<file path="config.mk">
export PLATFORM = asap7
export DESIGN_NAME = sram_arbiter
export DESIGN_NICKNAME = d
export VERILOG_FILES = /design/src/rtl/sram_arbiter_pkg.sv /design/src/rtl/sram_arbiter_rr_pick.sv /design/src/rtl/sram_arbiter.sv
export SDC_FILE = /design/constraint.sdc
export NUM_CORES = 1
export LEC_CHECK = 0
export ABC_AREA = 1
export BUFFER_PORTS_ARGS = -buffer_cell BUFx2_ASAP7_75t_R
export CAP_MARGIN = 0
export CELL_PAD_IN_SITES_DETAIL_PLACEMENT = 1
export CELL_PAD_IN_SITES_GLOBAL_PLACEMENT = 1
export CORE_ASPECT_RATIO = 0.7
export CORE_MARGIN = 1.2
export CORE_UTILIZATION = 37
export CORNER = BC
export DETAILED_ROUTE_END_ITERATION = 16
export PLACE_DENSITY_LB_ADDON = 0.1
export SETUP_SLACK_MARGIN = 50.0
export SKIP_LAST_GASP = 1
export SYNTH_ARGS = -nofsm -noshare
export SYNTH_HDL_FRONTEND = slang
export SYNTH_SLANG_ARGS = --single-unit
</file>
<file path="constraint.sdc">
# times in ps, capacitances in fF
create_clock -name clk -period 640 [get_ports clk]
set_input_delay 96 -clock clk [delete_from_list [all_inputs] [get_ports clk]]
set_output_delay 96 -clock clk [all_outputs]
set_load 2 [all_outputs]
</file>
<file path="src/rtl/sram_arbiter_pkg.sv">
`default_nettype none
// ============================================================================
//  Module      : sram_arbiter_pkg
//  Description : Shared encodings for the SRAM arbiter: FSM states, owner
//                identifiers, grant vector bit positions and idle bus values.
//  Revision    : 1.0 - initial release
// ============================================================================
package sram_arbiter_pkg;

   // Arbiter FSM state encoding
   typedef logic [1:0] state_t;
   localparam state_t ST_IDLE     = 2'd0;
   localparam state_t ST_CPU_OWN  = 2'd1;
   localparam state_t ST_LDR_OWN  = 2'd2;
   localparam state_t ST_LDR_LOCK = 2'd3;

   // Owner of the most recent grant (round-robin memory)
   localparam logic OWNER_CPU = 1'b0;
   localparam logic OWNER_LDR = 1'b1;

   // Bit positions inside the one-hot grant vector
   localparam int GNT_CPU = 0;
   localparam int GNT_LDR = 1;

   // SRAM bus values driven when no port is granted
   localparam logic [15:0] SRAM_IDLE_ADDR = 16'hFFFF;
   localparam logic [15:0] SRAM_IDLE_DATA = 16'h0000;

endpackage : sram_arbiter_pkg
`default_nettype wire

</file>
<file path="src/rtl/sram_arbiter_rr_pick.sv">
`default_nettype none
// ============================================================================
//  Module      : sram_arbiter_rr_pick
//  Description : 2-way round-robin selector. The port that was not granted
//                last wins a tie; force_cpu hands the slot to a requesting CPU
//                regardless of history. Output is one-hot (or zero).
//  Revision    : 1.0 - initial release
// ============================================================================
module sram_arbiter_rr_pick
   import sram_arbiter_pkg::*;
(
   input  logic       cpu_req,
   input  logic       ldr_req,
   input  logic       last_owner,
   input  logic       force_cpu,
   output logic [1:0] grant
);

   // CPU wins when forced, when alone, or when the loader went last
   always_comb begin
      grant = 2'b00;
      if (cpu_req && (force_cpu || !ldr_req || (last_owner == OWNER_LDR))) begin
         grant[GNT_CPU] = 1'b1;
      end else if (ldr_req) begin
         grant[GNT_LDR] = 1'b1;
      end
   end

endmodule : sram_arbiter_rr_pick
`default_nettype wire

</file>
<file path="src/rtl/sram_arbiter.sv">
`default_nettype none
// ============================================================================
//  Module      : sram_arbiter
//  Description : Single-port SRAM arbiter between a CPU and a loader/debug
//                port. One access per grant, round-robin on ties, optional
//                loader lock with a burst limit that guarantees CPU service.
//  Revision    : 1.0 - initial release
// ============================================================================
module sram_arbiter
   import sram_arbiter_pkg::*;
#(
   parameter int unsigned MAX_BURST = 16
)(
   input  logic        clk,
   input  logic        reset,
   input  logic        cpu_req,
   input  logic        cpu_we_n,
   input  logic [15:0] cpu_addr,
   input  logic [15:0] cpu_wdata,
   output logic        cpu_gnt,
   output logic        cpu_rvalid,
   input  logic        ldr_req,
   input  logic        ldr_lock,
   input  logic        ldr_we_n,
   input  logic [15:0] ldr_addr,
   input  logic [15:0] ldr_wdata,
   output logic        ldr_gnt,
   output logic        ldr_rvalid,
   output logic [15:0] rdata,
   output logic [15:0] sram_addr,
   output logic [15:0] sram_q,
   output logic        sram_we_n,
   input  logic [15:0] sram_d
);

   localparam logic [7:0] MAX_BURST_CNT = 8'(MAX_BURST);

   state_t      state;
   state_t      state_nxt;
   logic        last_owner;
   logic [7:0]  burst_cnt;
   logic [1:0]  pick;
   logic        pick_last;
   logic        force_cpu;

   // In LDR_LOCK the loader takes every tie, modelled as "CPU went last"
   always_comb begin
      pick_last = (state == ST_LDR_LOCK) ? OWNER_CPU : last_owner;
      force_cpu = (burst_cnt >= MAX_BURST_CNT);
   end

   sram_arbiter_rr_pick rr_pick (
      .cpu_req    (cpu_req),
      .ldr_req    (ldr_req),
      .last_owner (pick_last),
      .force_cpu  (force_cpu),
      .grant      (pick)
   );

   // Output decode: grants (suppressed during reset) and SRAM bus mux
   always_comb begin
      cpu_gnt   = pick[GNT_CPU] & reset;
      ldr_gnt   = pick[GNT_LDR] & reset;
      sram_addr = SRAM_IDLE_ADDR;
      sram_q    = SRAM_IDLE_DATA;
      sram_we_n = 1'b1;
      if (cpu_gnt) begin
         sram_addr = cpu_addr;
         sram_q    = cpu_wdata;
         sram_we_n = cpu_we_n;
      end else if (ldr_gnt) begin
         sram_addr = ldr_addr;
         sram_q    = ldr_wdata;
         sram_we_n = ldr_we_n;
      end
   end

   // Next-state: follow the grant; a held lock survives a CPU slot
   always_comb begin
      state_nxt = ST_IDLE;
      if (cpu_gnt) begin
         state_nxt = ((state == ST_LDR_LOCK) && ldr_lock) ? ST_LDR_LOCK : ST_CPU_OWN;
      end else if (ldr_gnt) begin
         state_nxt = ldr_lock ? ST_LDR_LOCK : ST_LDR_OWN;
      end else if ((state == ST_LDR_LOCK) && ldr_lock) begin
         state_nxt = ST_LDR_LOCK;
      end
   end

   // State register and round-robin history
   always_ff @(posedge clk or negedge reset) begin
      if (!reset) begin
         state      <= ST_IDLE;
         last_owner <= OWNER_LDR;
      end else begin
         state <= state_nxt;
         if (cpu_gnt) begin
            last_owner <= OWNER_CPU;
         end else if (ldr_gnt) begin
            last_owner <= OWNER_LDR;
         end
      end
   end

   // Burst counter: loader grants taken while the CPU is kept waiting
   always_ff @(posedge clk or negedge reset) begin
      if (!reset) begin
         burst_cnt <= 8'd0;
      end else if (!cpu_req || cpu_gnt) begin
         burst_cnt <= 8'd0;
      end else if (ldr_gnt && (burst_cnt != 8'hFF)) begin
         burst_cnt <= burst_cnt + 8'd1;
      end
   end

   // Read capture: latch sram_d on a granted read, flag the owning port
   always_ff @(posedge clk or negedge reset) begin
      if (!reset) begin
         rdata      <= 16'h0000;
         cpu_rvalid <= 1'b0;
         ldr_rvalid <= 1'b0;
      end else begin
         cpu_rvalid <= cpu_gnt & cpu_we_n;
         ldr_rvalid <= ldr_gnt & ldr_we_n;
         if ((cpu_gnt && cpu_we_n) || (ldr_gnt && ldr_we_n)) begin
            rdata <= sram_d;
         end
      end
   end

endmodule : sram_arbiter
`default_nettype wire

</file>
==> qor.yml, run 1 <==
die_area_um2: 134
gp_congestion: 0.547
dp_hpwl_um: 681
slew_headroom_pct: 62.2
yosys_register_bits: 29
numCtsBuffers: 5
p_comb_share_pct: 43.0
drc: 0
routed_wl_um: 806
rrSetupSlack_ps: 372
antenna_left: 0
drt_iter0_drc: 68
holdWs_ps: 39.8
ctsRootBufferMaster: "BUFx4"
synth.distinct_cells: 24
synthFlopType: "DFFASRHQNx1"
synthArstFlopShare_pct: 100
clkSinkCount: 29
rsz0062_at_grt: "false"
dieWidth_um: 13.3
cellLeakagePower_nw: 21.9
postCtsSetupRepairBufs: 0
nFillCells: 596
hold_viol: 0
row_count: 27
fin_crit_ps: 397
cp.required_ps: 544
syn-instance-count: 211
synth_seq_area_share_pct: 35.7
drv_cap: 0
max_freq_mhz: 2520
p_seq_share_pct: 32.4
path_max_fanout: 33
startpoint_type: "input port"
pwr-share-clk_pct: 24.6
syn_avg_cell_area_um2: 0.146
final_nets: 461
holdBufCountCts: 0
setup_viol: 0
grt_pass1_vias: 2660
routedWlPerCell_um: 1.89
die_height_um: 10.0
cts_tree: "built"
routed_via_density: 5.95
core_area_um2: 79.1
intPower_uw: 133
worstMarginPinSlew_ps: 121
path_class: "in2out"
io_pins: 140
period_share_pct: 62.1
diodes: 0
yosysWarnings: 1
setup_tns_ps: 0
dr.pass1.iters: 3
peakVddDrop_mv: 1.53
drv_slew: 0
finClkSkew_ps: 1.48
hp-class: "reg2reg"
netSwitchingPower_uw: 76.1
grt_first_pass_wirelength_um: 1270
area_delta_synth_final_pct: 40.2
arrival_ps: 301
drive_gt1_share_pct: 48.5
power_switching_share_pct: 36.3
p_per_area_nw_per_um2: 4840
syn_area_um2: 30.8
start_util_pct: 39.0
cts_resized: 0
status: "complete, no violations"
clk_pin_slew_ps: 13
clkLatencyLatePin_ps: 39
grt_overflow: 0
via_count: 2539
portBuffers: 139
cts_buffer_depth: 2
grt_max_degree: 34
critical_path.endpoint_type: "primary output"
track_usage_pct: 7.49
htree_levels: 2
layout by cell type, fill, tap and decap left out:
| master | count |
|---|---|
| NAND2x2 | 10 |
| NAND2x1 | 20 |
| OA22x2 | 16 |
| AND2x2 | 2 |
| AOI21x1 | 3 |
| TIEHIx1 | 29 |
| BUFx2 | 139 |
| BUFx4 | 5 |
| NOR2x1 | 16 |
| AO21x1 | 2 |
| INVx2 | 1 |
| XNOR2x2 | 2 |
| NAND3x2 | 1 |
| NOR3x1 | 2 |
| BUFx12 | 1 |
| OAI21x1 | 24 |
| XOR2x2 | 1 |
| NAND3x1 | 19 |
| INVx5 | 1 |
| DFFASRHQNx1 | 29 |
| AO22x1 | 16 |
| NOR2x2 | 2 |
| INVx1 | 32 |
cell usage after synthesis (3+ instances only):
cell type / count / share of area, %
DFFASRHQNx1: 29 / 36
INVx1: 32 / 4.5
NOR2x1: 16 / 4.5
NAND2x1: 20 / 5.7
AOI21x1: 3 / 1.1
AO22x1: 16 / 6.8
NAND2x2: 10 / 4.7
NAND3x1: 19 / 9.9
BUFx2: 3 / 0.71
BUFx3: 4 / 1.1
OA22x2: 16 / 7.6
OAI21x1: 24 / 9.1
BUFx6f: 3 / 1.4
registers in the layout, indices dropped and copies added (netlist names):
signal      flops
burst_cnt       8
cpu_rvalid      1
last_owner      1
ldr_rvalid      1
rdata          16
state           2
critical path, cell delays in order:
cell     delay [ps]
BUFx2            42
NAND3x2          74
INVx5            31
AO21x1           23
BUFx2            16
kinds of logic (layout without fill, tap and decap cells):
logic type / Yosys count / count (layout) / share of synthesized area, %
DFF: 29 / 29 / 35.7
AOI/OAI and AO/OA: 61 / 61 / 25.2
xor gates and xnor gates: 3 / 3 / 1.56
and+or+nand+nor: 72 / 72 / 28.3
buffers and inverters: 45 / 179 / 9.17
other: 1 / 29 / 0.142
layer usage:
metal | wire [um] | track usage [%] | up-vias
M4 | 121 | 5.79 | 95
M6 | 0 | 0 | 0
M3 | 311 | 12.0 | 190
M7 | 0 | 0 | -
M1 | - | - | 995
M5 | 105 | 5.64 | 0
M2 | 266 | 14.1 | 1259
path summary, 6_finish.rpt:
kind                                    from         end  depth (start not counted)
worst min-delay path              last_owner  last_owner                          1
worst max-delay path                   reset   sram_we_n                          5
min in group asynchronous              reset   rdata[11]                          1
worst min register to register    last_owner  last_owner                          1
worst max register to register  burst_cnt[4]    rdata[2]                          6
max in group asynchronous              reset  last_owner                          1
per-stage QoR:
| step | total power, mW | std cells | setup slack (ps) | util [%] | area, um^2 |
|---|---|---|---|---|---|
| 2_1_floorplan | 0.126 | 239 | 319 | - | 32.1 |
| 3_3_place_gp | 0.159 | 421 | 250 | 53.7 | 42.5 |
| 3_5_place_dp | 0.160 | 421 | 247 | 53.7 | 42.5 |
| 4_1_cts | 0.211 | 427 | 247 | 54.7 | 43.2 |
| 5_1_grt | 0.218 | 427 | 232 | 54.7 | 43.2 |
| 6_report | 0.209 | 427 | 243 | 54.7 | 43.2 |
power by group through the flow:
stage	Combinational [mW]	Clock, mW	Sequential (mW)
2_1_floorplan	0.0571	0	0.0688
3_3_place_gp	0.0903	0	0.0690
3_5_place_dp	0.0910	0	0.0691
4_1_cts	0.0913	0.0518	0.0679
5_1_grt	0.0953	0.0546	0.0683
6_report	0.0902	0.0515	0.0678
area by class of cell:
type	count	area [um^2]	area share (%)
repair buffers	139	10.1	23.4
well taps	54	1.57	3.64
inverters	34	1.56	3.61
clock buffers	6	0.744	1.72
tie cells	29	1.27	2.93
flip-flops and latches	29	11.0	25.4
multi-input cells	136	17.0	39.2
No activity file was read; power rests on OpenSTA's default activity.
==> run 2: changes to the inputs <==
--- a/config.mk
+++ b/config.mk
@@ -12,7 +12,7 @@
 export CELL_PAD_IN_SITES_GLOBAL_PLACEMENT = 1
 export CORE_ASPECT_RATIO = 0.7
 export CORE_MARGIN = 1.2
-export CORE_UTILIZATION = 37
+export CORE_UTILIZATION = 34
 export CORNER = BC
 export DETAILED_ROUTE_END_ITERATION = 16
 export PLACE_DENSITY_LB_ADDON = 0.1
==> constraint.sdc (replaced) <==
# times in ps, capacitances in fF
create_clock -name clk -period 380 [get_ports clk]
set_input_delay 57 -clock clk [delete_from_list [all_inputs] [get_ports clk]]
set_output_delay 57 -clock clk [all_outputs]
set_load 2 [all_outputs]
==> run 2 against run 1 <==
Net effect:
- cell count up 2.3%
- total power up 69%
- global-route usage down 0.41 points
- first-iteration DRC count down 31%
- clock power up 70%
- combinational power up 67%
==> qor.yml, run 2 (synthesized netlist as in run 1, its figures left out) <==
diodes: 0  # unchanged
track_usage_pct: 7.08  # -0.41 points
worstMarginPinSlew_ps: 124  # +2.97 ps
arrival_ps: 258  # -43 ps
row_count: 28  # +3.7%
p_seq_share_pct: 32.3  # about the same
instances_no_fill: 437  # +2.3%
drv_cap: 0  # unchanged
cts_tree: "built"
max_freq_mhz: 3170
top_layer: "M5"
crit_chain: "NAND3x1 -> NOR2x1 -> AOI21x1 -> AND2x2 -> INVx3 -> OA22x2 -> BUFx2"
final_nets: 467  # +1.3%
drt_iter0_drc: 47  # -31%
drv_slew: 0  # unchanged
dp_hpwl_um: 692  # +1.7%
gp_congestion: 0.550  # +0.59%
ctsRootBufferMaster: "BUFx4"
intPower_uw: 224  # +68%
path_max_fanout: 19  # -42%
dr.pass1.iters: 4  # +1
hold_viol: 0  # unchanged
dieWidth_um: 13.8  # +3.5%
clkSinkCount: 29  # unchanged
slew_headroom_pct: 61.3  # -0.93 points
place_area_um2: 42.7  # +0.55%
path_class: "reg2out"
grt_max_degree: 28  # -18%
drive_gt1_share_pct: 49.6  # +1.1 points
finalPower_uw: 353  # +69%
antenna_left: 0  # unchanged
status: "complete, no violations"
clk_pin_slew_ps: 14  # about the same
largest_register: "rdata"
die_area_um2: 143  # +6.9%
cts_buffer_depth: 2  # unchanged
clkLatencyLatePin_ps: 39  # about the same
grt_first_pass_wirelength_um: 1300  # +1.8%
m3WireLength_um: 336  # +8.0%
layout_commonest_cell: "BUFx2"
portBuffers: 139  # unchanged
hp-class: "in2async"
period_share_pct: 83.0
numCtsBuffers: 5  # unchanged
routedWlPerCell_um: 1.88  # -0.59%
finClkSkew_ps: 1.90  # +0.421 ps
peakVddDrop_mv: 1.70  # +11%
largestRegisters: "rdata: 16 flops, burst_cnt: 8 flops, state: 2 flops"
cellLeakagePower_nw: 22.8  # +4.0%
die_height_um: 10.4  # +3.3%
final_cell_mix: "BUFx2, INVx1, DFFASRHQNx1, TIEHIx1, OAI21x1"
largest_reg_flops: 16  # unchanged
via_count: 2562  # +0.91%
netSwitchingPower_uw: 129  # +70%
drc: 0  # unchanged
routed-wl-m4_um: 120  # -0.83%
startpoint_type: "flop"
worst_path_max_delay_cell: "DFFASRHQNx1"
p_per_area_nw_per_um2: 8040  # +66%
io_pins: 140  # unchanged
start_util_pct: 36.0  # -3.0 points
area_delta_synth_final_pct: 42.5
routed_via_density: 5.86  # -1.4%
rsz0062_at_grt: "false"
holdBufCountCts: 0  # unchanged
fin_crit_ps: 315
setup_viol: 0  # unchanged
rr_startpoint: "burst_cnt[7]"
critical_path.endpoint_type: "primary output"
r2r_end: "rdata[7]"
power_switching_share_pct: 36.7  # +0.34 points
core_area_um2: 85.7  # +8.3%
grt_pass1_vias: 2680  # +0.75%
routed_wl_um: 820  # +1.7%
m2Wirelength_um: 287  # +7.9%
nFillCells: 659  # +11%
cp.required_ps: 323  # -221 ps
r2r_cells: 6  # unchanged
place_inst: 425  # +0.95%
grt_overflow: 0  # unchanged
p_comb_share_pct: 42.9  # about the same
setup_tns_ps: 0  # unchanged
final_cell_area_um2: 43.9  # +1.6%
pwr-share-clk_pct: 24.8  # +0.2 points
htree_levels: 2  # unchanged
cp_slowest_stage_delay_ps: 55  # -19 ps
rrSetupSlack_ps: 111  # -261 ps
## run 2: cell types whose count changed in the layout (fill, tap and decap cells not counted), sizes merged
cell	change
INV	+1
BUF	+7
## run 2: per-layer routing
| layer | GRT usage [%] | vias to the layer above |
|---|---|---|
| M4 | 5.25 | 79 |
| M7 | 0 | - |
| M2 | 13.8 | 1290 |
| M3 | 11.9 | 184 |
| M5 | 4.27 | 0 |
| M1 | - | 1009 |
| M6 | 0 | 0 |
## run 2: final cells by class
type	count	area (um^2)	area share [%]
clock inverter	1	0.0729	0.166
inverter	34	1.57	3.58
tap	56	1.63	3.72
multi-input combinational	136	17.0	38.6
clock buffer	7	0.758	1.73
timing repair buffer	145	10.7	24.3
sequential	29	11.0	25.0
tie	29	1.27	2.89
## run 2: per-stage QoR
stage / util [%] / hold slack [ps] / worst slack [ps]
after floorplan: - / 31.2 / 135
after global placement: 49.8 / 39.6 / 93.1
after detailed placement: 49.8 / 39.8 / 90.7
after CTS: 50.8 / 10.8 / 51.0
after global routing: 51.2 / 9.75 / 53.6
final: 51.2 / 12.0 / 64.6
## run 2: what timing repair did
| action | 4_1_cts | 5_1_grt |
|---|---|---|
| setup endpoints to repair | 0 | 17 |
| endpoints found under the hold margin | 0 | 0 |
| setup buffers | 0 | 4 |
| gates resized for setup | 0 | 1 |
## run 2: worst max-delay path by stage
stage                  from             to  slack (ps)
6_report       burst_cnt[7]  sram_addr[14]          65
5_1_grt        burst_cnt[7]   sram_addr[5]          54
4_1_cts        burst_cnt[4]   sram_addr[5]          51
3_3_place_gp        ldr_req  sram_addr[14]          93
3_5_place_dp        ldr_req   sram_addr[5]          91
2_1_floorplan  burst_cnt[7]  sram_addr[10]         135
## run 2: worst max-delay path: cells and delay by family, from the launching register on
| family | cells | cell delay, ps |
|---|---|---|
| simple gates | 3 | 73 |
| flops | 1 | 55 |
| compound gates | 2 | 46 |
| buf+inv | 2 | 40 |
## run 2: power groups by stage
stage / clock (mW) / combinational, mW / sequential (mW)
finish: 0.0875 / 0.151 / 0.114
global route: 0.0934 / 0.160 / 0.115
CTS: 0.0899 / 0.154 / 0.114
detailed placement: 0 / 0.153 / 0.116
global placement: 0 / 0.152 / 0.116
floorplan: 0 / 0.0962 / 0.116
